$ cat src/rtl/stepper_phase_sequencer.sv
// Stepper phase sequencer: accepts move commands and walks a 4-wire stepper through its coil table.
// Optional HALF_STEP_EN selects the 8-entry half-step table instead of the 4-entry full-step table.
module stepper_phase_sequencer #(
    parameter int unsigned STEP_DIV = 10000000,
    parameter int unsigned STEPS_W  = 16,
    parameter int unsigned POS_W    = 32
) (
    input  logic               clk,
    input  logic               reset,
    input  logic               cmd_valid,
    output logic               cmd_ready,
    input  logic [STEPS_W-1:0] cmd_steps,
    input  logic               cmd_dir,
    input  logic               abort,
    output logic [3:0]         coil,
    output logic               busy,
    output logic               done,
    output logic [POS_W-1:0]   pos
);

`ifdef HALF_STEP_EN
    localparam int unsigned IDX_W = 3;
`else
    localparam int unsigned IDX_W = 2;
`endif
    localparam int unsigned DIV_W = $clog2(STEP_DIV);

    typedef enum logic {IDLE, RUN} state_t;

    state_t             state_q, state_n;
    logic [IDX_W-1:0]   idx_q, idx_n;
    logic [DIV_W-1:0]   div_q, div_n;
    logic [STEPS_W-1:0] rem_q, rem_n;
    logic               dir_q, dir_n;
    logic [3:0]         coil_n;
    logic [POS_W-1:0]   pos_n;
    logic               done_n;
    logic               busy_n;
    logic               ready_n;

    // Coil pattern {D,C,B,A} for a phase index
    function automatic logic [3:0] phase_pattern(input logic [IDX_W-1:0] i);
        logic [3:0] p;
`ifdef HALF_STEP_EN
        case (i)
            3'd0:    p = 4'b0001;
            3'd1:    p = 4'b0011;
            3'd2:    p = 4'b0010;
            3'd3:    p = 4'b0110;
            3'd4:    p = 4'b0100;
            3'd5:    p = 4'b1100;
            3'd6:    p = 4'b1000;
            default: p = 4'b1001;
        endcase
`else
        case (i)
            2'd0:    p = 4'b0011;
            2'd1:    p = 4'b0110;
            2'd2:    p = 4'b1100;
            default: p = 4'b1001;
        endcase
`endif
        return p;
    endfunction

    // Next-state and datapath
    always_comb begin
        state_n = state_q;
        idx_n   = idx_q;
        div_n   = div_q;
        rem_n   = rem_q;
        dir_n   = dir_q;
        coil_n  = coil;
        pos_n   = pos;
        done_n  = 1'b0;

        case (state_q)
            IDLE: begin
                if (cmd_valid) begin
                    if (cmd_steps == STEPS_W'(0)) begin
                        done_n = 1'b1;
                    end else begin
                        state_n = RUN;
                        rem_n   = cmd_steps;
                        dir_n   = cmd_dir;
                        div_n   = DIV_W'(0);
                        coil_n  = phase_pattern(idx_q);
                    end
                end
            end
            RUN: begin
                // Abort wins over a step due on the same edge
                if (abort) begin
                    state_n = IDLE;
                end else if (div_q == DIV_W'(STEP_DIV - 1)) begin
                    div_n  = DIV_W'(0);
                    idx_n  = dir_q ? idx_q + IDX_W'(1) : idx_q - IDX_W'(1);
                    coil_n = phase_pattern(idx_n);
                    pos_n  = dir_q ? pos + POS_W'(1) : pos - POS_W'(1);
                    rem_n  = rem_q - STEPS_W'(1);
                    if (rem_q == STEPS_W'(1)) begin
                        state_n = IDLE;
                        done_n  = 1'b1;
                    end
                end else begin
                    div_n = div_q + DIV_W'(1);
                end
            end
            default: state_n = IDLE;
        endcase

        busy_n  = (state_n == RUN);
        ready_n = (state_n == IDLE);
    end

    always_ff @(posedge clk) begin
        if (reset) begin
            state_q   <= IDLE;
            idx_q     <= '0;
            div_q     <= '0;
            rem_q     <= '0;
            dir_q     <= 1'b0;
            coil      <= 4'b0000;
            pos       <= '0;
            done      <= 1'b0;
            busy      <= 1'b0;
            cmd_ready <= 1'b1;
        end else begin
            state_q   <= state_n;
            idx_q     <= idx_n;
            div_q     <= div_n;
            rem_q     <= rem_n;
            dir_q     <= dir_n;
            coil      <= coil_n;
            pos       <= pos_n;
            done      <= done_n;
            busy      <= busy_n;
            cmd_ready <= ready_n;
        end
    end

endmodule

$ cat config.mk
export PLATFORM = ihp-sg13g2
export DESIGN_NAME = stepper_phase_sequencer
export DESIGN_NICKNAME = d
export VERILOG_FILES = /design/src/rtl/stepper_phase_sequencer.sv
export SDC_FILE = /design/constraint.sdc
export NUM_CORES = 1
export LEC_CHECK = 0
export BUFFER_PORTS_ARGS = -buffer_cell sg13g2_buf_4
export CORE_MARGIN = 30
export CORE_UTILIZATION = 40
export DETAILED_ROUTE_END_ITERATION = 10
export HOLD_SLACK_MARGIN = 0.15
export SLEW_MARGIN = 10
export SYNTH_ARGS = -nofsm -noshare
export SYNTH_HDL_FRONTEND = slang
export SYNTH_SLANG_ARGS = --single-unit
$ cat constraint.sdc
create_clock -name clk -period 1.55 [get_ports clk]
set_input_delay 0.2325 -clock clk [delete_from_list [all_inputs] [get_ports clk]]
set_output_delay 0.2325 -clock clk [all_outputs]
set_load 0.02 [all_outputs]
After elaboration in Yosys (flattened, before gate mapping) --
Cells that the tools add are included.
Word-level totals: register bits 82, word-level logic and storage cells 67
Cells by class: add/sub/neg operators 6, multiplexer cells 31, bitwise operators 4, reduce and logical (&&, ||, !) cells 7, equal/unequal tests 10
Operators with widths (number):
- two-way mux 24 bit | 4
- two-way mux 16 bit | 4
- case mux 24 bit (2 select lines) | 1
- adder 32 x 1 -> 32 bit, second input constant | 1
- two-way mux 32 bit | 1
- case mux 16 bit (2 select lines) | 1
- subtractor 32 x 1 -> 32 bit, second input constant | 1
- adder 24 x 1 -> 24 bit, second input constant | 1
- equality test 24 bit, second input constant | 1
- case mux 4 bit (3 select lines) | 2
- equality test 16 x 1 -> 1 bit, second input constant | 1
- zero test 16 bit | 1
- two-way mux 4 bit | 4
- subtractor 16 x 1 -> 16 bit, second input constant | 1
- two-way mux 1 bit | 10
- AND reduction 3 bit | 3
- case mux 4 bit (2 select lines) | 1
- inequality test 2 bit, second input constant | 3
- equality test 2 x 1 -> 1 bit, second input constant | 2
- equality test 2 bit, second input constant | 2
- zero test 2 bit | 2
- NOT 1 bit | 4
- case mux 1 bit (2 select lines) | 2
- AND reduction 4 bit | 1
- other kinds (4) | 4

Longest topological paths before layout --
Gate-level depths: netlist of run 1.
depth in word-level cells 7, gate-level depth with buffers 10

Least setup slack after synthesis of run 1 --
OpenSTA, ideal clock, no wires.
kind reg-to-reg, from register pos[4], to register pos[31], clock period less this slack 1.496 ns, required time 1.428 ns, arrival time 1.374 ns, buffers on the path 2, library setup time 0.122 ns, slack 0.054 ns, cell stages (with the launch flop) 10, cells stage by stage dfrbpq_1 > buf_2 > nor4_1 > a21o_1 > buf_2 > nand3_1 > nand2_1 > nand4_1 > o21ai_1 > mux2_1
On the way: word-level cells in the longest chain between the ends 2, elaborated cells between the ends (all ways) 3, those cells by class 2 x add/sub; 1 x mux
Ends and longest elaborated chain:
- from (decl) | RTL line 18 | output logic [POS_W-1:0] pos
- from (signal assigned) | RTL line 135 | pos <= pos_n;
- subtractor 32 x 1 -> 32 bit or adder 32 x 1 -> 32 bit (tied branches) | RTL line 99 | pos_n = dir_q ? pos + POS_W'(1) : pos - POS_W'(1);
- two-way mux 32 bit * | RTL line 99
Every way passes the cells marked *; elsewhere a longest branch is shown, timed or not. A chain may end at the register's enable or synchronous reset.

Final worst setup path of run 1 --
from register dir_q, to register pos[28]
On the way: word-level cells in the longest chain between the ends 1
Ends and longest elaborated chain:
- from (decl) | RTL line 34 | logic dir_q, dir_n;
- from (signal assigned) | RTL line 133 | dir_q <= dir_n;
- two-way mux 32 bit | RTL line 99
Every way passes these cells.

==> metrics.yaml, run 1 <==
synthesis.area_um2: 9990
outcome: "complete, but fails checks"
intPower_w: 0.00464
drtIter0Drc: 362
crit_chain: "buf_8 -> nor2_1 -> nand3b_1 -> a21oi_1 -> nand3_1 -> buf_1 -> a21o_1 -> a21o_1 -> a21oi_1"
ir_drop_mv: 9.74
ys_seq_elements: 82
n_antenna_cell: 0
htreeDepth: 4
die_y_um: 218
cp_slowest_stage_delay_ns: 0.23
finClkSkew_ns: 0.0109
critPathRequiredTime_ns: 1.72
cp.arrival_ns: 1.68
maxSlewHeadroom_pct: 87.8
syn_inst: 682
total_power_w: 0.00563
grt_start_max_net_pins: 17
place_inst: 878
place_ws_ns: -0.0217
slew_viol_final: 0
ant_nets: 0
fin_tns_setup_ns: 0
drt_pass1_iterations: 4
fin_crit_sh_pct: 97.3
instances_no_fill: 939
combPwrFrac_pct: 6.7
dieArea_um2: 47500
clk_latency_ns: 0.31
fin_crit_ns: 1.51
antenna_found_initial: 0
drt_wl_total_um: 22700
ys_seq_area_share_pct: 40.2
power_density_nw_per_um2: 434
grt_usage_pct: 6.29
synth.distinct_cells: 37
drive_gt1_share_pct: 14.2
critPathTopFamily: "compound AO/OA/AOI/OAI gates"
place_hpwl_um: 18000
violations: "fanout limit"
end_kind: "flip-flop"
path_max_fanout: 7
p_seq_share_pct: 52.2
crit_type: "reg2reg"
tightest_slew_ns: 0.305
wl_per_cell_um: 24.2
io_buffer_count: 59
taps: 0
synthFlopType: "dfrbpq_1"
switching_power_w: 0.000992
power_leakage_nw: 775
cts_tree: "done"
drc: 0
setup_viol: 0
path_clk_slew_ns: 0.03
synth_common_cells: "93 x nor2_1, 82 x dfrbpq_1, 58 x nand2_1, 44 x o21ai_1, 39 x a21oi_1"
grt_pass1_wl_um: 35200
syn_to_final_growth_pct: 29.9
syn_area_per_cell_um2: 14.6
cpMaxStageDelayCell: "dfrbpq_2"
power_frac_clock_pct: 41.1
synth_area_leader_cell: "dfrbpq_1"
overflow: 0
coreArea_um2: 24400
yosys-top-cells-area: "dfrbpq_1 40%, nor2_1 6.8%, nand2_1 4.2%"
fmax_mhz: 663
min_path_type: "in2reg"
fin_nets: 948
synth.yosys.warnings: 1
synth_most_common_cell: "nor2_1"
drv_cap: 0
switching_share_pct: 17.6
rsz0062_at_grt: "true"
routabilityCongestion: 0.520
num_vias: 5520
path_buf_inv: 2
grt_pass1_vias: 5505
cts_buffer_depth: 2
setup_ws_ns: 0.0425
cts.sinks: 82
cts_buffers: 17
final_util_pct: 53.2
post_drt_via_cell_ratio: 5.88
synth_top_area_share_pct: 40.2
hold_viol_final: 0
rows: 41
cts-root-buf: "buf_8"
num_io_pins: 60
critPathLaunchType: "flip-flop"
die_x_um: 218
start_util_pct: 40.9
drv_fanout: 1
-- kinds of logic (layout without fill, tap and decap cells) --
family | after synthesis | in the layout | share of synthesized area [%]
other | 1 | 82 | 0.0727
muxes | 19 | 19 | 3.45
DFF | 82 | 82 | 40.2
and+or+nand+nor | 356 | 356 | 33.2
xor gates and xnor gates | 44 | 44 | 6.39
AOI/OAI and AO/OA | 111 | 111 | 10.9
buffers and inverters | 69 | 245 | 5.72
-- layout by cell type, fill, tap and decap left out, types with 13 or more instances in the layout --
master	n
buf_1	119
nor2_1	92
tiehi	82
dfrbpq_1	73
buf_4	61
nand2_1	57
o21ai_1	44
a21oi_1	38
inv_1	33
nand3_1	26
xnor2_1	24
nor3_1	23
nand4_1	23
nor2b_1	20
xor2_1	20
mux2_1	19
nor4_1	16
buf_16	16
and3_1	15
and2_1	14
buf_2	13
-- sequential cells by signal, indices dropped and copies added, names as in the netlist --
name and cells:
cmd_ready 1, coil 4, dir_q 1, div_q 24
done 1, idx_q 2, pos 32, rem_q 16
state_q 1
-- path summary, 6_finish.rpt --
kind | startpoint | slack [ns] | endpoint | cells after the start
hold reg to reg | coil[3] | 0.30 | coil[3] | 2
setup reg to reg | dir_q | 0.04 | pos[28] | 9
setup / recovery | dir_q | 0.04 | pos[28] | 9
hold / removal | cmd_steps[15] | 0.19 | rem_q[15] | 4
-- routing by layer --
layer | up-vias | global-route usage, % | share of wire, % | routed length (µm)
Metal2 | 2475 | 15.4 | 53 | 12000
Metal1 | 2870 | - | - | -
Metal3 | 168 | 10.0 | 43 | 9720
Metal4 | 7 | 0.263 | 4.2 | 946
Metal5 | - | 0 | 0.14 | 31
-- power by group through the flow --
| stage | Sequential [W] | Clock (W) | Combinational, W |
|---|---|---|---|
| after floorplan | 0.00296 | 0 | 0.000240 |
| after global placement | 0.00297 | 0 | 0.000357 |
| after detailed placement | 0.00297 | 0 | 0.000363 |
| after CTS | 0.00294 | 0.00236 | 0.000366 |
| after global routing | 0.00294 | 0.00244 | 0.000420 |
| final | 0.00294 | 0.00231 | 0.000378 |
-- metrics by stage --
step	hold WS, ns	area (µm²)
2_1_floorplan	0.262	10600
3_3_place_gp	0.284	11800
3_5_place_dp	0.293	11800
4_1_cts	0.171	12600
5_1_grt	0.174	13000
6_report	0.188	13000
-- worst reg2reg max path: stages (launching register included) --
cell and delay [ns]:
dfrbpq_2 0.23, buf_8 0.10, nor2_1 0.10, nand3b_1 0.19
a21oi_1 0.16, nand3_1 0.11, buf_1 0.15, a21o_1 0.16
a21o_1 0.11, a21oi_1 0.07
-- layout make-up --
type	instances	area [µm²]
sequential	82	4030
clock buffer	17	749
multi-input combinational	530	5520
timing repair buffer	195	1910
inverter	19	103
tie	82	595
clock inverter	14	76.2
fill	1449	11400
-- repair_timing --
action,CTS,global route
setup buffers,1,28
hold buffers,1,0
gates resized for setup,0,33
pin swaps,2,25
endpoints found under the hold margin,1,0
setup endpoints to repair,4,36
No activity file was read; power rests on OpenSTA's default activity.
==> run 2: changes to the inputs <==
--- a/config.mk
+++ b/config.mk
@@ -6,11 +6,11 @@
 export NUM_CORES = 1
 export LEC_CHECK = 0
 export BUFFER_PORTS_ARGS = -buffer_cell sg13g2_buf_4
-export CORE_MARGIN = 30
+export CORE_MARGIN = 17
 export CORE_UTILIZATION = 40
 export DETAILED_ROUTE_END_ITERATION = 10
 export HOLD_SLACK_MARGIN = 0.15
-export SLEW_MARGIN = 10
+export SLEW_MARGIN = 20
 export SYNTH_ARGS = -nofsm -noshare
 export SYNTH_HDL_FRONTEND = slang
 export SYNTH_SLANG_ARGS = --single-unit
==> metrics.yaml, run 2 (synthesis results as in run 1) <==
grt_pass1_vias: 5526  # was 5,505
crit_chain: "or4_1 -> nor3_1 -> nor3_2 -> o21ai_1 -> buf_2 -> nand4_1 -> buf_1 -> nand3_1 -> a21oi_1"  # was buf_8 -> nor2_1 -> nand3b_1 -> a21oi_1 -> nand3_1 -> buf_1 -> a21o_1 -> a21o_1 -> a21oi_1
critPathLaunchType: "flip-flop"  # unchanged
top_layer: "Metal5"  # unchanged
setup_viol: 0  # unchanged
min_path_type: "in2reg"  # unchanged
clk_latency_ns: 0.30  # was 0.31 ns
switching_power_w: 0.000966  # was 0.000992 W
syn_to_final_growth_pct: 31.3  # was 29.9%
wl_metal4_um: 1150  # was 946 µm
power_leakage_nw: 774  # was 775 nW
power_density_nw_per_um2: 428  # was 434 nW/µm²
outcome: "complete, but fails checks"  # unchanged
rows: 41  # unchanged
cts-root-buf: "buf_8"  # unchanged
largest_register: "pos"  # unchanged
place_area_um2: 11800  # about the same
drt_pass1_iterations: 4  # unchanged
switching_share_pct: 17.2  # was 17.6%
design_area_um2: 13100  # was 13,000 µm²
cts_tree: "done"  # unchanged
cp.arrival_ns: 1.73  # was 1.68 ns
reg.largest.list: "pos x32, div_q x24, rem_q x16"  # unchanged
largest_reg_flops: 32  # unchanged
place_inst: 890  # was 878
start_util_pct: 40.9  # unchanged
grt_start_max_net_pins: 17  # unchanged
path_max_fanout: 6  # was 7
fmax_mhz: 647  # was 663 MHz
final_util_pct: 53.8  # was 53.2%
num_io_pins: 60  # unchanged
end_kind: "flip-flop"  # unchanged
wl_per_cell_um: 23.5  # was 24.2 µm
tightest_slew_ns: 0.328  # was 0.305 ns
drt_wl_total_um: 22300  # was 22,700 µm
cts.sinks: 82  # unchanged
intPower_w: 0.00464  # about the same
coreArea_um2: 24400  # unchanged
drtIter0Drc: 397  # was 362
ir_drop_mv: 31.2  # was 9.74 mV
io_buffer_count: 59  # unchanged
crit_type: "reg2reg"  # unchanged
hold_viol_final: 0  # unchanged
cts_buffers: 17  # unchanged
cp_slowest_stage_delay_ns: 0.29  # was 0.23 ns
taps: 0  # unchanged
post_drt_via_cell_ratio: 5.93  # was 5.88
final_cell_mix: "122 x buf_1, 92 x nor2_1, 82 x tiehi"  # was 119 x buf_1, 92 x nor2_1, 82 x tiehi
place_ws_ns: -0.0861  # was -0.0217 ns
place_hpwl_um: 17300  # was 18,000 µm
path_buf_inv: 2  # unchanged
htreeDepth: 4  # unchanged
p_seq_share_pct: 52.5  # was 52.2%
fin_crit_sh_pct: 99.7  # was 97.3%
multi_input_area_um2: 5540  # was 5520 µm²
fillers: 1411  # was 1,449
die_y_um: 192  # was 218 µm
fin_crit_ns: 1.55  # was 1.51 ns
die_x_um: 192  # was 218 µm
drv_fanout: 1  # unchanged
critPathRequiredTime_ns: 1.73  # was 1.72 ns
violations: "fanout limit"  # unchanged
fin_nets: 956  # was 948
drv_cap: 0  # unchanged
dieArea_um2: 36900  # was 47,500 µm²
cpMaxStageDelayCell: "or4_1"  # was dfrbpq_2
dr_wl_metal3_um: 9300  # was 9720 µm
n_antenna_cell: 0  # unchanged
rsz0062_at_grt: "true"  # unchanged
grt_usage_pct: 8.11  # was 6.29%
critPathTopFamily: "simple AND/OR/NAND/NOR gates"  # was compound AO/OA/AOI/OAI gates
finClkSkew_ns: 0.00979  # was 0.0109 ns
drive_gt1_share_pct: 15.7  # was 14.2%
num_vias: 5614  # was 5,520
wl_metal2_um: 11800  # was 12,000 µm
path_clk_slew_ns: 0.03  # about the same
overflow: 0  # unchanged
cts_buffer_depth: 2  # unchanged
power_frac_clock_pct: 40.7  # was 41.1%
slew_viol_final: 0  # unchanged
grt_pass1_wl_um: 34900  # was 35,200 µm
routabilityCongestion: 0.485  # was 0.520
maxSlewHeadroom_pct: 86.9  # was 87.8%
layout_commonest_cell: "buf_1"  # unchanged
antenna_found_initial: 0  # unchanged
instances_no_fill: 947  # was 939
fin_tns_setup_ns: 0  # unchanged
drc: 0  # unchanged
ant_nets: 0  # unchanged
regArea_um2: 4040  # was 4030 µm²
combPwrFrac_pct: 6.8  # was 6.7%
setup_ws_ns: 0.00474  # was 0.0425 ns
[run 2: cell count changes in the layout (fill, tap and decap cells not counted), moves of 2 or more]
cell	before	now
dfrbpq_1	73	68
dfrbpq_2	9	14
nand2_1	57	53
nand2_2	3	7
buf_1	119	122
and2_1	14	12
and2_2	0	2
buf_2	13	15
buf_8	2	4
[run 2: what timing repair did]
action / 4_1_cts / 5_1_grt
setup endpoints to repair: 4 / 55
setup buffers: 6 / 19
hold endpoints to repair: 3 / 0
resized for setup: 3 / 49
pin swaps: 4 / 27
hold buffers: 2 / 0
[run 2: layer usage]
metal   vias up  GRT usage, %
Metal4        2         0.181
Metal2     2527          20.7
Metal3      202          12.4
Metal5        -             0
Metal1     2883             -
[run 2: stage by stage]
stage               hold WS [ns]  power [W]
global placement           0.280    0.00332
detailed placement         0.281    0.00333
CTS                        0.166    0.00564
floorplan                  0.262    0.00320
finish                     0.190    0.00561
global route               0.167    0.00579
[run 2: power by group through the flow]
stage	sequential (W)	clock (W)	combinational, W
6_report	0.00294	0.00228	0.000382
5_1_grt	0.00294	0.00242	0.000423
4_1_cts	0.00294	0.00234	0.000366
3_5_place_dp	0.00297	0	0.000360
3_3_place_gp	0.00297	0	0.000357
2_1_floorplan	0.00296	0	0.000240
[run 2: worst min-delay path, delay by kind of cell]
| family | cells | cell delay [ns] |
|---|---|---|
| AO/OA/AOI/OAI | 2 | 0.10 |
| buffers and inverters | 1 | 0.06 |
| AND/OR/NAND/NOR | 1 | 0.07 |
[run 2: path summary, 6_finish.rpt]
| check | from | endpoint | slack [ns] | depth (start not counted) |
|---|---|---|---|---|
| min reg2reg | coil[3] | coil[3] | 0.29 | 2 |
| max reg2reg | pos[8] | pos[28] | 0.005 | 9 |
| min | cmd_steps[5] | rem_q[5] | 0.19 | 4 |
| max | pos[8] | pos[28] | 0.005 | 9 |
[run 2: final cells by class]
class	instances	area share (%)
Inverter	19	0.788
Clock buffer	17	5.71
Tie cell	82	4.54
Multi-Input combinational cell	530	42.2
Clock inverter	14	0.581
Sequential cell	82	30.8
Timing Repair Buffer	203	15.3
